## src/rtl/alu_seq_arbiter.sv

```systemverilog
// Two-requester round-robin front end for a nibble-serial sequential ALU.
// A granted request is replayed to the ALU as reset, op1, op2, opcode. The block
// then waits for done, with a timeout, and returns the captured result to the
// requester that owns the transaction.
module alu_seq_arbiter #(
  parameter int unsigned TIMEOUT = 8
) (
  input  logic       clk,
  input  logic       reset,
  input  logic [1:0] req_valid,
  output logic [1:0] req_ready,
  input  logic [3:0] a_op1,
  input  logic [3:0] a_op2,
  input  logic [3:0] a_opc,
  input  logic [3:0] b_op1,
  input  logic [3:0] b_op2,
  input  logic [3:0] b_opc,
  output logic [1:0] resp_valid,
  output logic [3:0] resp_result,
  output logic [2:0] resp_flags,
  output logic       resp_err,
  output logic       alu_rst,
  output logic [3:0] alu_data,
  input  logic [3:0] alu_result,
  input  logic [3:0] alu_flags
);

  typedef enum logic [2:0] {
    StIdle, StSync, StSendOp1, StSendOp2, StSendOpc, StWaitDone, StResp
  } state_e;

  // Last WAIT_DONE count value before the timeout fires.
  localparam logic [3:0] TimeoutLast = 4'(TIMEOUT - 1);

  state_e     state_q, state_d;
  logic       last_q, last_d;    // 0 = A granted last, 1 = B granted last
  logic       owner_q, owner_d;  // 0 = A, 1 = B
  logic [3:0] op1_q, op1_d;
  logic [3:0] op2_q, op2_d;
  logic [3:0] opc_q, opc_d;
  logic [3:0] cnt_q, cnt_d;
  logic [3:0] result_q, result_d;
  logic [2:0] flags_q, flags_d;
  logic       err_q, err_d;
  logic [1:0] grant;

  // Round-robin winner, offered only in IDLE and never while in reset.
  always_comb begin
    grant = 2'b00;
    if (state_q == StIdle && !reset) begin
      unique case (req_valid)
        2'b01:   grant = 2'b01;
        2'b10:   grant = 2'b10;
        2'b11:   grant = last_q ? 2'b01 : 2'b10;
        default: grant = 2'b00;
      endcase
    end
  end

  // Next-state logic: request capture, ALU sequencing, done or timeout handling.
  always_comb begin
    state_d  = state_q;
    last_d   = last_q;
    owner_d  = owner_q;
    op1_d    = op1_q;
    op2_d    = op2_q;
    opc_d    = opc_q;
    cnt_d    = cnt_q;
    result_d = result_q;
    flags_d  = flags_q;
    err_d    = err_q;
    unique case (state_q)
      StIdle: begin
        if (grant != 2'b00) begin
          owner_d = grant[1];
          last_d  = grant[1];
          op1_d   = grant[1] ? b_op1 : a_op1;
          op2_d   = grant[1] ? b_op2 : a_op2;
          opc_d   = grant[1] ? b_opc : a_opc;
          state_d = StSync;
        end
      end
      StSync:    state_d = StSendOp1;
      StSendOp1: state_d = StSendOp2;
      StSendOp2: state_d = StSendOpc;
      StSendOpc: begin
        cnt_d   = 4'd0;
        state_d = StWaitDone;
      end
      StWaitDone: begin
        // Done takes priority over a timeout landing in the same cycle.
        if (alu_flags[0]) begin
          result_d = alu_result;
          flags_d  = alu_flags[3:1];
          err_d    = 1'b0;
          state_d  = StResp;
        end else if (cnt_q == TimeoutLast) begin
          result_d = 4'd0;
          flags_d  = 3'd0;
          err_d    = 1'b1;
          state_d  = StResp;
        end else begin
          cnt_d = cnt_q + 4'd1;
        end
      end
      StResp:  state_d = StIdle;
      default: state_d = StIdle;
    endcase
  end

  // State and capture registers with synchronous reset.
  always_ff @(posedge clk) begin
    if (reset) begin
      state_q  <= StIdle;
      last_q   <= 1'b1;
      owner_q  <= 1'b0;
      op1_q    <= 4'd0;
      op2_q    <= 4'd0;
      opc_q    <= 4'd0;
      cnt_q    <= 4'd0;
      result_q <= 4'd0;
      flags_q  <= 3'd0;
      err_q    <= 1'b0;
    end else begin
      state_q  <= state_d;
      last_q   <= last_d;
      owner_q  <= owner_d;
      op1_q    <= op1_d;
      op2_q    <= op2_d;
      opc_q    <= opc_d;
      cnt_q    <= cnt_d;
      result_q <= result_d;
      flags_q  <= flags_d;
      err_q    <= err_d;
    end
  end

  // Outputs decoded from state; reset masks them so they are quiet immediately.
  always_comb begin
    req_ready  = grant;
    resp_valid = 2'b00;
    alu_data   = 4'd0;
    alu_rst    = reset || (state_q == StSync);
    if (!reset) begin
      unique case (state_q)
        StSendOp1: alu_data = op1_q;
        StSendOp2: alu_data = op2_q;
        StSendOpc: alu_data = opc_q;
        StResp:    resp_valid = owner_q ? 2'b10 : 2'b01;
        default:   alu_data = 4'd0;
      endcase
    end
  end

  assign resp_result = result_q;
  assign resp_flags  = flags_q;
  assign resp_err    = err_q;

endmodule

```

## config.mk

```make
export PLATFORM = ihp-sg13g2
export DESIGN_NAME = alu_seq_arbiter
export DESIGN_NICKNAME = d
export VERILOG_FILES = /design/src/rtl/alu_seq_arbiter.sv
export SDC_FILE = /design/constraint.sdc
export NUM_CORES = 1
export LEC_CHECK = 0
export BUFFER_PORTS_ARGS = -buffer_cell sg13g2_buf_4
export CAP_MARGIN = 20
export CORE_ASPECT_RATIO = 1.1
export CORE_MARGIN = 20
export CORE_UTILIZATION = 45
export DETAILED_ROUTE_END_ITERATION = 16
export GPL_TIMING_DRIVEN = 0
export PLACE_DENSITY = 0.79
export RECOVER_POWER = 25
export SLEW_MARGIN = 20
export SYNTH_ARGS = -nofsm -noshare
export SYNTH_HDL_FRONTEND = slang
export SYNTH_SLANG_ARGS = --single-unit
export TNS_END_PERCENT = 50
```

## constraint.sdc

```tcl
create_clock -name clk -period 1.4 [get_ports clk]
set_input_delay 0.07 -clock clk [delete_from_list [all_inputs] [get_ports clk]]
set_output_delay 0.07 -clock clk [all_outputs]
set_load 0.01 [all_outputs]
```

## ihp-sg13g2_excerpts/config.mk

```make
# Some lines of ihp-sg13g2/config.mk
# A value set with ?= is a default, which the design's own settings replace.
export DONT_USE_CELLS += \
sg13g2_lgcp_1 \
sg13g2_sighold \
sg13g2_slgcp_1 \
sg13g2_dfrbp_2
export IO_PLACER_V ?= Metal2
export IO_PLACER_H ?= Metal3
export CORE_MARGIN ?= 17.5
export PLACE_DENSITY ?= 0.65
export MIN_ROUTING_LAYER    ?= Metal2
export MAX_ROUTING_LAYER    ?= Metal5
```

## ihp-sg13g2_excerpts/tech.lef

```lef
# Some lines of ihp-sg13g2/lef/sg13g2_tech.lef
LAYER Metal1
  TYPE ROUTING ;
  DIRECTION HORIZONTAL ;
  PITCH 0.42 ;
  WIDTH 0.16 ;
END Metal1
LAYER Metal2
  TYPE ROUTING ;
  DIRECTION VERTICAL ;
  PITCH 0.48 ;
  WIDTH 0.20 ;
END Metal2
LAYER Metal3
  TYPE ROUTING ;
  DIRECTION HORIZONTAL ;
  PITCH 0.42 ;
  WIDTH 0.20 ;
END Metal3
LAYER Metal4
  TYPE ROUTING ;
  DIRECTION VERTICAL ;
  PITCH 0.48 ;
  WIDTH 0.20 ;
END Metal4
LAYER Metal5
  TYPE ROUTING ;
  DIRECTION HORIZONTAL ;
  PITCH 0.42 ;
  WIDTH 0.20 ;
END Metal5
# Some lines of ihp-sg13g2/lef/sg13g2_stdcell.lef
SITE CoreSite
  CLASS CORE ;
  SIZE 0.48 BY 3.78 ;
END CoreSite
```

## ihp-sg13g2_excerpts/setRC.tcl

```tcl
# Some lines of ihp-sg13g2/setRC.tcl
# kohm/um and pF/um, for estimates until the routed wires are extracted.
set_layer_rc -layer Metal2 -resistance 2.53519E-03 -capacitance 1.69121E-04
set_layer_rc -layer Metal3 -resistance 1.54329E-03 -capacitance 1.82832E-04
set_layer_rc -layer Metal4 -resistance 6.31424E-04 -capacitance 1.66454E-04
set_layer_rc -layer Metal5 -resistance 6.84051E-04 -capacitance 8.57431E-05
set_wire_rc -signal -resistance 2.07259E-03 -capacitance 1.73072E-04
set_wire_rc -clock -resistance 2.48603E-03 -capacitance 1.44812E-04
```

## ihp-sg13g2_excerpts/cells.lib

```liberty
/* Parts of the Liberty data used for synthesis and timing (excerpt, values as in the source).
   Cells: for some kinds of gate, the type with the most total area after synthesis (run 1). It also
   covers part of the worst setup path after layout (run 1). Some of that path's arcs have their
   delay table, in full. Of an arc's conditions, only those that set its delay on the path are kept.
   Everything else is left out. */
/* ihp-sg13g2/lib/sg13g2_stdcell_typ_1p20V_25C.lib */
library (sg13g2_stdcell_typ_1p20V_25C) {
  delay_model : table_lookup;
  capacitive_load_unit (1,pf);
  leakage_power_unit : "1pW";
  time_unit : "1ns";
  voltage_unit : "1V";
  nom_temperature : 25;
  nom_voltage : 1.2;
  operating_conditions (sg13g2_stdcell_typ_1p20V_25C) {
    process : 1;
    temperature : 25;
    voltage : 1.2;
  }
  lu_table_template (TIMING_DELAY_7x7ds1) {
    variable_1 : input_net_transition;
    variable_2 : total_output_net_capacitance;
  }
  cell (sg13g2_a21oi_1) {
    area : 9.072;
    cell_leakage_power : 114.477;
    pin (Y) {
      direction : "output";
      function : "!((A1*A2)+B1)";
    }
    pin (A1) {
      direction : "input";
      capacitance : 0.00301392;
    }
    pin (A2) {
      direction : "input";
      capacitance : 0.00304949;
    }
    pin (B1) {
      direction : "input";
      capacitance : 0.00287829;
    }
  }
  cell (sg13g2_a22oi_1) {
    area : 10.8486;
    pin (Y) {
      direction : "output";
      function : "!((A1*A2)+(B1*B2))";
      timing () {
        related_pin : "A2";
        timing_sense : negative_unate;
        timing_type : combinational;
        when : "(A1 * B1)";
        cell_fall (TIMING_DELAY_7x7ds1) {
          index_1 ("0.0186, 0.0966, 0.174, 0.3294, 0.6408, 1.263, 2.5074");
          index_2 ("0.001, 0.0234, 0.039, 0.0648, 0.108, 0.18, 0.3");
          values ( \
            "0.0483823, 0.143352, 0.207556, 0.313234, 0.489833, 0.783476, 1.27286", \
            "0.0785711, 0.180684, 0.24529, 0.35105, 0.527692, 0.821877, 1.31111", \
            "0.0991092, 0.213344, 0.280313, 0.387183, 0.563914, 0.857796, 1.34772", \
            "0.128457, 0.267354, 0.341973, 0.455268, 0.635353, 0.929886, 1.41931", \
            "0.169431, 0.35269, 0.443231, 0.572798, 0.768603, 1.07312, 1.56514", \
            "0.22376, 0.479604, 0.596449, 0.759849, 0.99071, 1.33081, 1.84813", \
            "0.296955, 0.653392, 0.818748, 1.03711, 1.3335, 1.7479, 2.33821" \
          );
        }
      }
    }
    pin (A1) {
      direction : "input";
      capacitance : 0.00310361;
    }
    pin (A2) {
      direction : "input";
      capacitance : 0.00309569;
    }
    pin (B1) {
      direction : "input";
      capacitance : 0.00303787;
    }
    pin (B2) {
      direction : "input";
      capacitance : 0.00301539;
    }
  }
  cell (sg13g2_buf_4) {
    area : 14.5152;
    pin (X) {
      direction : "output";
      function : "A";
      timing () {
        related_pin : "A";
        timing_sense : positive_unate;
        timing_type : combinational;
        cell_rise (TIMING_DELAY_7x7ds1) {
          index_1 ("0.0186, 0.0966, 0.174, 0.3294, 0.6408, 1.263, 2.5074");
          index_2 ("0.001, 0.0936, 0.156, 0.2592, 0.432, 0.72, 1.2");
          values ( \
            "0.0708627, 0.146472, 0.190494, 0.262318, 0.382614, 0.582578, 0.915767", \
            "0.112562, 0.189354, 0.233147, 0.305124, 0.425221, 0.625319, 0.958699", \
            "0.142069, 0.221334, 0.264958, 0.336668, 0.456993, 0.657009, 0.989728", \
            "0.186016, 0.270647, 0.313167, 0.384914, 0.504516, 0.704125, 1.03711", \
            "0.250398, 0.343617, 0.387176, 0.458528, 0.576566, 0.774763, 1.10751", \
            "0.343592, 0.452729, 0.497676, 0.567669, 0.685707, 0.882699, 1.21466", \
            "0.476174, 0.609273, 0.659483, 0.731131, 0.84833, 1.04444, 1.3752" \
          );
        }
      }
    }
    pin (A) {
      direction : "input";
      capacitance : 0.00370215;
    }
  }
  cell (sg13g2_dfrbpq_1) {
    area : 48.9888;
    cell_leakage_power : 510.516;
    pin (Q) {
      direction : "output";
      function : "IQ";
    }
    pin (CLK) {
      direction : "input";
      capacitance : 0.00276968;
    }
    pin (D) {
      direction : "input";
      capacitance : 0.00141962;
    }
    pin (RESET_B) {
      direction : "input";
      capacitance : 0.00508666;
    }
    ff (IQ,IQN) {
      clear : "RESET_B'";
      clocked_on : "CLK";
      next_state : "D";
    }
  }
  cell (sg13g2_nand2_1) {
    area : 7.2576;
    cell_leakage_power : 81.2456;
    pin (Y) {
      direction : "output";
      function : "!(A*B)";
    }
    pin (A) {
      direction : "input";
      capacitance : 0.00288593;
    }
    pin (B) {
      direction : "input";
      capacitance : 0.00297812;
    }
  }
  cell (sg13g2_nor2b_1) {
    area : 9.072;
    pin (Y) {
      direction : "output";
      function : "!(A+!B_N)";
      timing () {
        related_pin : "B_N";
        timing_sense : positive_unate;
        timing_type : combinational;
        cell_rise (TIMING_DELAY_7x7ds1) {
          index_1 ("0.0186, 0.0966, 0.174, 0.3294, 0.6408, 1.263, 2.5074");
          index_2 ("0.001, 0.0234, 0.039, 0.0648, 0.108, 0.18, 0.3");
          values ( \
            "0.0718906, 0.203199, 0.292994, 0.441362, 0.689935, 1.10338, 1.79305", \
            "0.105429, 0.236985, 0.327056, 0.475574, 0.724119, 1.13847, 1.82787", \
            "0.126989, 0.258726, 0.348764, 0.49739, 0.746092, 1.15988, 1.85035", \
            "0.15766, 0.290193, 0.380441, 0.529099, 0.777586, 1.19165, 1.88131", \
            "0.199678, 0.335331, 0.425212, 0.574097, 0.822785, 1.23694, 1.92687", \
            "0.257633, 0.399417, 0.489182, 0.638048, 0.887326, 1.3009, 1.99071", \
            "0.33249, 0.488753, 0.578974, 0.728364, 0.977157, 1.39116, 2.08124" \
          );
        }
      }
    }
    pin (A) {
      direction : "input";
      capacitance : 0.00292348;
    }
    pin (B_N) {
      direction : "input";
      capacitance : 0.00226593;
    }
  }
  cell (sg13g2_o21ai_1) {
    area : 9.072;
    cell_leakage_power : 126.64;
    pin (Y) {
      direction : "output";
      function : "!((A1+A2)*B1)";
    }
    pin (A1) {
      direction : "input";
      capacitance : 0.00337155;
    }
    pin (A2) {
      direction : "input";
      capacitance : 0.0033406;
    }
    pin (B1) {
      direction : "input";
      capacitance : 0.00320963;
    }
  }
}
```

# ---- Yosys cells after proc, flatten, opt, wreduce, memory -nomap -nowiden
# Index checks and enable logic that the tools add are counted.
dict set report word_totals {
  reg_bits 29
  input_bits 36
  output_inout_bits 17
}
dict set report classes {
  n_reduce_logical 11
  mux 24
  eq_ne 14
  n_addsub 1
}
# op count
set ops {}
lappend ops {{4-bit two-way mux} 8}
lappend ops {{3-bit one-hot mux with 6 select lines} 1}
lappend ops {{3-bit two-way mux} 5}
lappend ops {{4-bit one-hot mux with 3 select lines} 1}
lappend ops {{2-bit two-way mux} 5}
lappend ops {{3-bit == test (second input constant)} 3}
lappend ops {{4-bit one-hot mux with 2 select lines} 1}
lappend ops {{3-bit by 2-bit == test with 1-bit output (second input constant)} 2}
lappend ops {{2-bit one-hot mux with 3 select lines} 1}
lappend ops {{2-bit AND reduction} 3}
lappend ops {{2-bit nonzero test} 3}
lappend ops {{4-bit by 1-bit adder with 4-bit output (second input constant)} 1}
lappend ops {{2-bit == test (second input constant)} 2}
lappend ops {{4-bit by 3-bit == test with 1-bit output (second input constant)} 1}
lappend ops {{2-bit != test (second input constant)} 2}
lappend ops {{3-bit by 1-bit == test with 1-bit output (second input constant)} 1}
lappend ops {{3-bit zero test} 1}
lappend ops {{3-bit != test (second input constant)} 1}
lappend ops {{3-bit AND reduction} 1}
lappend ops {{2-bit by 1-bit == test with 1-bit output (second input constant)} 1}
lappend ops {{1-bit two-way mux} 2}
lappend ops {{2-bit by 1-bit != test with 1-bit output (second input constant)} 1}
lappend ops {{1-bit logical AND} 1}
lappend ops {{1-bit zero test} 1}
lappend ops {{1-bit logical OR} 1}

# ---- Depth between registers and ports, before layout
# Gate-level depths: netlist (run 1).
dict set report logic_depth {
  depth_word 6
  mapped_depth 7
  mapped_depth_nobuf 5
}

# ---- Least setup slack after synthesis (run 1)
# Ideal clock, no wire load.
dict set report synth_timing {
  path_type {reg2reg}
  from {reg state_q[0]}
  to {reg op1_q[3]}
  required_time_ns 1.262
  setup_slack_ns 0.288
  arrival_ns 0.974
  stages_incl_launch_ff 8
  path_cell_list {dfrbpq_1 -> buf_8 -> nor4_2 -> nand3_1 -> inv_4 -> buf_8 -> a21oi_2 -> a221oi_1}
}
dict set report synth_via {
  elab_chain_len 5
  word_cells_on_any_way 6
  classes_between {mux: 2; reduce/logical: 4}
}
# element line
set synth_rtl {}
lappend synth_rtl {{start, declared} 35} ;# state_e state_q, state_d;
lappend synth_rtl {{start signal, assigned} 114} ;# state_q <= StIdle;
lappend synth_rtl {{start signal, assigned} 125} ;# state_q <= state_d;
lappend synth_rtl {{3-bit zero test (*)} 50} ;# if (state_q == StIdle && !reset) begin
lappend synth_rtl {{1-bit logical AND (*)} 50}
lappend synth_rtl {{2-bit two-way mux (*)} 50}
lappend synth_rtl {{via req_ready[1]} 11} ;# output logic [1:0] req_ready,
lappend synth_rtl {{2-bit nonzero test} 74} ;# if (grant != 2'b00) begin
lappend synth_rtl {{2-bit AND reduction (no source line)} --}
lappend synth_rtl {{end signal, assigned} 128} ;# op1_q <= op1_d;
lappend synth_rtl {{end, declared} 38} ;# logic [3:0] op1_q, op1_d;
# The timed path passes the listed nets; every way through them passes the cells marked *.
# A chain may end at the register's enable or synchronous reset.

# ---- Worst setup path after layout (run 1)
dict set report layout_timing {
  from {reg state_q[2]}
  to {out alu_data[2]}
}
dict set report layout_via {
  elab_chain_len 3
  word_cells_on_any_way 5
  classes_between {eq/ne: 3; mux: 2}
}
# element line
set layout_rtl {}
lappend layout_rtl {{3-bit == test / 3-bit by 2-bit == test with 1-bit output (equally long branches)} 145} ;# unique case (state_q)
lappend layout_rtl {{4-bit one-hot mux with 3 select lines (*)} 145}
lappend layout_rtl {{4-bit two-way mux (*)} 144} ;# if (!reset) begin
lappend layout_rtl {{end, declared} 23} ;# output logic [3:0] alu_data,
# Every way passes the cells marked *; elsewhere a longest branch is shown, timed or not.

# ---- Use of the excerpt's cells after synthesis (run 1)
# cell count total_area_um2
set synth_cell_usage {}
lappend synth_cell_usage {dfrbpq_1 29 1420.7}
lappend synth_cell_usage {a21oi_1 23 208.7}
lappend synth_cell_usage {nand2_1 28 203.2}
lappend synth_cell_usage {o21ai_1 13 117.9}
lappend synth_cell_usage {a22oi_1 4 43.4}
lappend synth_cell_usage {nor2b_1 4 36.3}
lappend synth_cell_usage {{other types (18)} 87 869.1}
lappend synth_cell_usage {total 188 2899.3}

# ---- Cell delays on the worst setup path of the routed design (run 1)
# With extracted wires. A load is pins plus wire; the timer also models wire resistance, so a delay can differ from the table's value at that load.
dict set report layout_launch {
  path_type {reg2out}
  launch_clock_arrival_ns 0.2241
}
# cell arc edges input_wire_delay_ns input_transition_ns fanout load_pF arc_delay_ns out_arrival_ns
set layout_path_arcs {}
lappend layout_path_arcs {dfrbpq_2 {CLK -> Q} {rise -> rise} 0.0000 0.0376 8 0.0371 0.2328 0.4569}
lappend layout_path_arcs {nor2b_1 {B_N -> Y} {rise -> rise} 0.0002 0.0855 2 0.0060 0.1299 0.5870}
lappend layout_path_arcs {buf_1 {A -> X} {rise -> rise} 0.0000 0.0810 3 0.0149 0.1172 0.7042}
lappend layout_path_arcs {buf_4 {A -> X} {rise -> rise} 0.0001 0.0694 8 0.0398 0.1296 0.8339}
lappend layout_path_arcs {a22oi_1 {A2 -> Y} {rise -> fall} 0.0007 0.0557 1 0.0033 0.0727 0.9073}
lappend layout_path_arcs {or2_1 {B -> X} {fall -> fall} 0.0000 0.0585 1 0.0048 0.1133 1.0206}
lappend layout_path_arcs {a21oi_1 {A1 -> Y} {fall -> rise} 0.0000 0.0336 1 0.0073 0.0895 1.1101}
lappend layout_path_arcs {buf_4 {A -> X} {rise -> rise} 0.0001 0.0979 1 0.0125 0.1226 1.2328}
dict set report layout_capture {
  arrival_ns 1.2329
  required_time_ns 1.3300
  setup_slack_ns 0.0971
}

==> results.cfg, run 1 <==
[run_status]
run_status = completed

[logic_synthesis]
ys_warn_count = 1
synth_cells = 188
seq_area_frac_synth_pct = 49.00
yosys_register_bits = 29
avgSynthCellArea_sq_um = 15.42
syn_area_sq_um = 2899
netlist-cell-type-count = 24

[power_and_ir_drop]
total_power_mw = 1.977
p_per_area_nw_per_um2 = 476.0
cellLeakagePower_nw = 143.1
peakVddDrop_uv = 5574

[setup_path]
start_kind = flop
cp.arrival_ps = 1230
path_max_fanout = 8
crit_path_end_kind = primary output
required_ps = 1330
crit_type = reg2out

[clock_network]
numCtsBuffers = 9
clk_pin_slew_ps = 40
root_buffer = buf_4
numClockSinks = 29
cts_tree = done
cts_buffer_depth = 2
htreeDepth = 3
clk_latency_ps = 220

[timing]
setup_ws_ps = 97.07
min_period_over_period_pct = 93.07
fanout_violations = 0
slew_viol_final = 0
rsz0062_at_grt = false
finalCriticalPeriod_ps = 1303
fmax_mhz = 767.5
fin_skew_ps = 3.887
setup_violations = 0
holdWs_ps = 13.85
hold_violations = 0
worstMarginPinSlew_ps = 228.3
slew_headroom_pct = 90.90

[global_routing]
grt_pass1_wl_um = 10830
grt_overflow = 0
grt_pass1_vias = 1651
antenna_found_initial = 0
track_usage_pct = 6.886
grt_max_degree = 9

[final_layout]
area_growth_pct = 43.24
multi_input_area_sq_um = 1230
utilization_pct = 68.55
nets = 329
n_fill_cell = 317
seqCellArea_sq_um = 1422
antennaDiodeCount = 0
drive_gt1_share_pct = 25.51
instances_no_fill = 294

[detailed_routing]
drc = 0
drt_wl_total_um = 6802
vias = 1621
dr.pass1.iters = 4
wl_per_cell_um = 23.14
antenna_left = 0
vias_per_cell = 5.514
drtIter0Drc = 98

[place]
dp_slack_ps = -325.9
dp_cells = 279
place_congestion = 0.5297
portBuffers = 51
dp_hpwl_um = 5388

[floorplan]
coreArea_sq_um = 6058
ioPinCount = 53
tapCellCount = 0
rows = 21
dieArea_sq_um = 14470
die_h_um = 124.2
die_x_um = 116.5
start_util_pct = 47.86

[job]
maxCapViolCount = 0

[hold_path]
hp-class = in2reg
cell type report:
class	instances	share of cell area [%]
flip-flops and latches	29	34.25
multi-input cells	125	29.62
repair buffers	67	21.76
tie cells	29	5.068
clock buffers	9	3.145
plain buffers	12	3.014
inverters	20	2.752
clock inverters	3	0.3932
Yosys cell counts:
master    count  area, sq um
a21o_1        2        25.40
a21oi_1      23        208.7
a21oi_2       7        101.6
a221oi_1     14        203.2
a22oi_1       4        43.39
and2_1        3        27.22
and3_1        2        25.40
buf_1         9        65.32
buf_2         2        18.14
buf_8         2        47.17
dfrbpq_1     29         1421
inv_1        19        103.4
inv_4         1        10.89
nand2_1      28        203.2
nand2b_1      6        54.43
nand3_1       4        36.29
nor2_1        5        36.29
nor2b_1       4        36.29
nor3_1        3        27.22
nor4_1        2        21.77
nor4_2        1        21.77
o21ai_1      13        117.9
or2_1         4        36.29
tiehi         1        7.258
cells in the final DEF, fill, tap and decap left out, types with 5 or more instances in the layout:
cell type and count:
dlygate4sd2_1 5, nand2b_1 6, a21oi_1 23, buf_4 58, a221oi_1 14, o21ai_1 13
nor2_1 5, dfrbpq_1 28, inv_1 22, a21oi_2 7, nand2_1 28, tiehi 29
buf_1 18
sequential cells by signal, indices dropped and copies added (netlist names):
register and cells:
cnt_q 4, op1_q 4, op2_q 4, opc_q 4, resp_result 4, resp_flags 3
state_q 3, last_q 1, owner_q 1, resp_err 1
path summary, 6_finish.rpt:
check                                   start                     endpoint  slack, ps  depth (start not counted)
setup / recovery      state_q[2]$_SDFFE_PP0P_                  alu_data[2]        100                          7
hold / removal                   alu_flags[1]   resp_flags[0]$_SDFFE_PP0P_         10                          3
setup reg to reg      state_q[0]$_SDFFE_PP0P_        opc_q[2]$_SDFFE_PP0P_        130                         10
hold reg to reg   resp_result[3]$_SDFFE_PP0P_  resp_result[3]$_SDFFE_PP0P_        300                          2
power by group:
group	switching (mW)	internal [mW]
sequential	0.0257	1.20
combinational	0.149	0.159
clock	0.205	0.241
total	0.379	1.60
worst max-delay path, stage by stage, from the launching register on:
cell and delay [ps]:
dfrbpq_2 230, nor2b_1 130, buf_1 120, buf_4 130
a22oi_1 70, or2_1 110, a21oi_1 90, buf_4 120
layer usage:
layer / up-vias / track usage [%] / routed length, um
Metal5: - / 0 / 7
Metal4: 2 / 0 / 189
Metal3: 43 / 10.32 / 2945
Metal2: 713 / 18.26 / 3659
Metal1: 863 / - / -
kinds of logic (layout without fill, tap and decap cells):
family,Yosys count,in the layout,share of synthesized area [%]
other cells,1,29,0.2503
compound gates,63,63,24.15
simple gates,62,62,18.15
flops,29,29,49.00
buf+inv,33,111,8.449
timing repair:
action / in CTS / in global routing
endpoints found under the hold margin: 0 / 1
gates resized for setup: 6 / 10
pin swaps: 2 / 5
endpoints found under the setup margin: 18 / 18
setup buffers: 3 / 0
hold buffers: 0 / 1
per-stage QoR:
| step | instance area, sq um | TNS (ps) |
|---|---|---|
| 2_1_floorplan | 3103 | 0 |
| 3_3_place_gp | 3843 | 0 |
| 3_5_place_dp | 3930 | -2707 |
| 4_1_cts | 4121 | 0 |
| 5_1_grt | 4153 | 0 |
| 6_report | 4153 | 0 |
Power figures use the tool's default switching activity.
==> inputs of run 2 (changes only) <==
Settings changed: CELL_PAD_IN_SITES_DETAIL_PLACEMENT set to 1, CELL_PAD_IN_SITES_GLOBAL_PLACEMENT set to 2, CORE_MARGIN 20 to 25, CORE_UTILIZATION 45 to 32, PLACE_DENSITY 0.79 to 0.88.
==> results.cfg, run 2 (synthesis gave the netlist of run 1 again) <==
[run_status]
run_status = completed

[global_routing]
grt_overflow = 0
grt_use_metal2_pct = 13.65
grt_max_degree = 9
track_usage_pct = 5.319
grt_use_metal4_pct = 0
grt_pass1_vias = 1744
antenna_found_initial = 0
top_usage_layer = Metal2
grt_pass1_wl_um = 11840
use_metal3_pct = 8.290

[floorplan]
ioPinCount = 53
tapCellCount = 0
start_util_pct = 32.69
die_h_um = 149.8
dieArea_sq_um = 21090
die_x_um = 140.8
rows = 26
coreArea_sq_um = 8869

[detailed_routing]
dr.pass1.iters = 4
antenna_left = 0
wl_per_cell_um = 25.91
drtIter0Drc = 65
vias_per_cell = 5.539
drc = 0
drt_wl_total_um = 7644
vias = 1634

[power_and_ir_drop]
total_power_mw = 1.991
cellLeakagePower_nw = 287.6
peakVddDrop_uv = 4532
p_per_area_nw_per_um2 = 476.7

[clock_network]
root_buffer = buf_4
numClockSinks = 29
numCtsBuffers = 9
cts_buffer_depth = 2
clk_latency_ps = 220
cts_tree = done
htreeDepth = 3
clk_pin_slew_ps = 40

[place]
place_congestion = 0.5196
dp_hpwl_um = 6276
portBuffers = 51
dp_slack_ps = -354.3

[setup_path]
path_max_fanout = 8
start_kind = flop
timing.critical_path.cells = nor2b_2, buf_2, buf_4, a22oi_1, or2_1, a21oi_1, buf_4
r2r-start = state_q[0]$_SDFFE_PP0P_
required_ps = 1330
reg2reg_slack_ps = 130
cp_common_cell = buf_4
rr_worst_depth = 8
cp.arrival_ps = 1200
crit_type = reg2out
crit_path_max_incr_delay_ps = 240
crit_path_end_kind = primary output
slowest_stage = dfrbpq_2
timing.rr.end = op2_q[1]$_SDFFE_PP0P_

[final_layout]
final_common_cell = buf_4
final_cell_mix = buf_4 (57), tiehi (29), nand2_1 (28)
nets = 330
multi_input_area_sq_um = 1234
area_growth_pct = 44.06
n_fill_cell = 654
seqCellArea_sq_um = 1424
antennaDiodeCount = 0
drive_gt1_share_pct = 26.44

[timing]
setup_ws_ps = 128.8
slew_viol_final = 0
worstMarginPinSlew_ps = 233.5
setup_violations = 0
slew_headroom_pct = 90.69
hold_violations = 0
fin_skew_ps = 2.207
fmax_mhz = 786.7
fanout_violations = 0
min_period_over_period_pct = 90.80
finalCriticalPeriod_ps = 1271

[hold_path]
hold_end = resp_result[0]$_SDFFE_PP0P_
hold_path_depth = 3
min_from = alu_result[0]
hp-class = in2reg

[job]
maxCapViolCount = 0
run 2: power by group:
group | internal (mW) | switching (mW)
sequential | 1.20 | 0.0260
combinational | 0.167 | 0.157
clock | 0.241 | 0.202
total | 1.61 | 0.384
run 2: what timing repair did:
action                                  4_1_cts  5_1_grt
pin swaps                                     2        5
endpoints found under the setup margin       20       15
endpoints found under the hold margin         0        1
gates resized for setup                       9       13
hold buffers                                  0        1
setup buffers                                 3        2
run 2: cell type report:
cell class / count / share of cell area, %
Tie cell: 29 / 5.039
Sequential cell: 29 / 34.10
Buffer: 11 / 2.476
Inverter: 20 / 2.737
Clock inverter: 3 / 0.3910
Timing Repair Buffer: 69 / 22.59
Clock buffer: 9 / 3.128
Multi-Input combinational cell: 125 / 29.54
run 2: critical path: cells and delay by family, from the launching register on:
family                 cells  cell delay (ps)
AO/OA/AOI/OAI              2              160
buffers and inverters      3              340
flip-flops                 1              240
AND/OR/NAND/NOR            2              240
run 2: stage by stage:
stage	instance area [sq um]	util (%)	hold WS (ps)	TNS, ps	std cells
2_1_floorplan	3103	-	175.8	0	216
3_3_place_gp	3843	43.33	243.2	0	267
6_report	4177	47.09	19.68	0	295
3_5_place_dp	3930	44.31	246.8	-3161	279
4_1_cts	4130	46.56	6.932	0	294
5_1_grt	4177	47.09	1.105	-7.406	295
run 2: worst max path at each step:
| stage | from | end | slack [ps] | cells past startpoint |
|---|---|---|---|---|
| final | state_q[2]$_SDFFE_PP0P_ | alu_data[3] | 130 | 7 |
| after global routing | state_q[2]$_SDFFE_PP0P_ | alu_data[3] | -7 | 7 |
| after CTS | state_q[0]$_SDFFE_PP0P_ | op2_q[1]$_SDFFE_PP0P_ | 20 | 8 |
| after detailed placement | state_q[0]$_SDFFE_PP0P_ | op2_q[1]$_SDFFE_PP0P_ | -350 | 9 |
| after global placement | state_q[0]$_SDFFE_PP0P_ | op2_q[1]$_SDFFE_PP0P_ | 70 | 6 |
| after floorplan | state_q[0]$_SDFFE_PP0P_ | op1_q[3]$_SDFFE_PP0P_ | 290 | 7 |
run 2: per-layer routing:
| metal | wire [um] | part of all wire, % | vias to the layer above |
|---|---|---|---|
| Metal2 | 3973 | 52 | 739 |
| Metal4 | 262 | 3.4 | 0 |
| Metal3 | 3408 | 45 | 36 |
| Metal5 | 0 | 0 | - |
| Metal1 | - | - | 859 |
==> inputs of run 3 (changes only) <==
Settings changed: BUFFER_PORTS_ARGS -buffer_cell sg13g2_buf_4 to not set, CORE_ASPECT_RATIO 1.1 to not set, CORE_UTILIZATION 32 to 38, DONT_BUFFER_PORTS set to 1, GPL_TIMING_DRIVEN 0 to not set.
==> results.cfg, run 3 (synthesis gave the netlist of run 1 again) <==
[floorplan]
rows = 22
die_x_um = 137.4
coreArea_sq_um = 7225
dieArea_sq_um = 18870
tapCellCount = 0
start_util_pct = 40.13
die_h_um = 137.4
ioPinCount = 53

[final_layout]
nets = 299
antennaDiodeCount = 0
multi_input_area_sq_um = 1230
instances_no_fill = 264
utilization_pct = 51.93
drive_gt1_share_pct = 9.091
final_cell_mix = dfrbpq_1 (29), tiehi (29), nand2_1 (28), dlygate4sd3_1 (28), a21oi_1 (23)
area_growth_pct = 29.41
fin_area_sq_um = 3752
n_fill_cell = 502
seqCellArea_sq_um = 1421

[timing]
min_period_over_period_pct = 94.18
fin_skew_ps = 4.008
setup_violations = 0
fmax_mhz = 758.4
fanout_violations = 0
slew_viol_final = 0
finalCriticalPeriod_ps = 1319
worstMarginPinSlew_ps = 304.3
slew_headroom_pct = 87.86
hold_violations = 0

[clock_network]
numCtsBuffers = 9
cts_buffer_depth = 2
clk_pin_slew_ps = 40
root_buffer = buf_4
clk_latency_ps = 220
htreeDepth = 3
cts_tree = done
numClockSinks = 29

[global_routing]
grt_pass1_vias = 1566
grt_use_metal2_pct = 14.14
grt_use_metal4_pct = 0
antenna_found_initial = 0
top_usage_layer = Metal2
track_usage_pct = 5.307
grt_pass1_wl_um = 11290
grt_overflow = 0
grt_max_degree = 29
use_metal3_pct = 7.806

[detailed_routing]
vias_per_cell = 5.735
drt_wl_total_um = 7428
wl_per_cell_um = 28.14
vias = 1514
dr.pass1.iters = 4
metal4_length_um = 65
antenna_left = 0
drt-metal2-wl_um = 4211
wl_metal3_um = 3151
drc = 0
drtIter0Drc = 88

[power_and_ir_drop]
switching_share_pct = 19.17
peakVddDrop_uv = 3415
cellLeakagePower_nw = 210.9
clkPwrFrac_pct = 23.0
p_switching_mw = 0.3704
p_seq_share_pct = 63.4
p_int_mw = 1.561
power_frac_comb_pct = 13.6
p_per_area_nw_per_um2 = 514.9
total_power_mw = 1.932

[run_status]
run_status = completed

[place]
post_dp_cell_area_sq_um = 3063
portBuffers = 0
place_congestion = 0.5026
dp_hpwl_um = 5345
dp_cells = 214

[setup_path]
required_ps = 1460
crit_type = reg2reg
path_max_fanout = 8
cp.arrival_ps = 1380
rr_worst_depth = 7
crit_path_end_kind = flop
start_kind = flop

[hold_path]
hp-class = in2reg
hold_path_depth = 2

[job]
maxCapViolCount = 0
## run 3: changes by cell type in the layout (fill, tap and decap cells not counted)
cell           change
buf_16             -1
buf_1              -3
buf_2              -2
dlygate4sd2_1      -4
buf_4             -46
dfrbpq_2           -2
dfrbpq_1           +2
nor2b_1            +1
nor2b_2            -1
dlygate4sd3_1     +27
buf_8              -2
## run 3: layout make-up
| cell class | count | share of cell area, % |
|---|---|---|
| clock buffers | 9 | 3.482 |
| repair buffers | 49 | 16.78 |
| clock inverters | 3 | 0.4352 |
| flip-flops and latches | 29 | 37.86 |
| tie cells | 29 | 5.609 |
| inverters | 20 | 3.046 |
| multi-input cells | 125 | 32.79 |
## run 3: routing by layer
layer   up-vias  part of all wire, %
Metal5        -                    0
Metal1      797                    -
Metal3       14                   42
Metal4        0                 0.88
Metal2      703                   57
## run 3: critical path: stages (launching register included)
cell	delay, ps
dfrbpq_1	250
nor4_2	200
nand3_1	140
buf_2	120
inv_4	50
buf_4	140
a21oi_1	90
a221oi_1	170
## run 3: power groups by stage
stage                     clock (mW)  sequential [mW]  combinational [mW]
after CTS                      0.459             1.22               0.240
after global routing           0.492             1.23               0.292
after floorplan                    0             1.23               0.160
final                          0.444             1.23               0.263
after detailed placement           0             1.24               0.185
after global placement             0             1.23               0.175
## run 3: final timing paths
path                           startpoint                     to  slack, ps
setup reg to reg  state_q[2]$_SDFFE_PP0P_  opc_q[3]$_SDFFE_PP0P_         80
hold reg to reg     opc_q[2]$_SDFFE_PP0P_  opc_q[2]$_SDFFE_PP0P_        310
setup / recovery  state_q[2]$_SDFFE_PP0P_  opc_q[3]$_SDFFE_PP0P_         80
hold / removal                   b_op1[1]  op1_q[1]$_SDFFE_PP0P_         10
## run 3: what timing repair did
item | 4_1_cts | 5_1_grt
gates cloned | 0 | 0
hold buffers | 26 | 2
hold endpoints to repair | 28 | 2
setup endpoints to repair | 3 | 15
setup buffers | 0 | 6
pin swaps | 0 | 2
resized for setup | 1 | 1
## run 3: stage by stage
step                TNS, ps  worst slack, ps  hold WS, ps
floorplan                 0            287.9        175.8
detailed placement        0            85.74        147.0
CTS                       0            51.12        6.738
global route         -15.24           -15.24        5.308
global placement          0            198.2        140.3
finish                    0            81.42        14.99
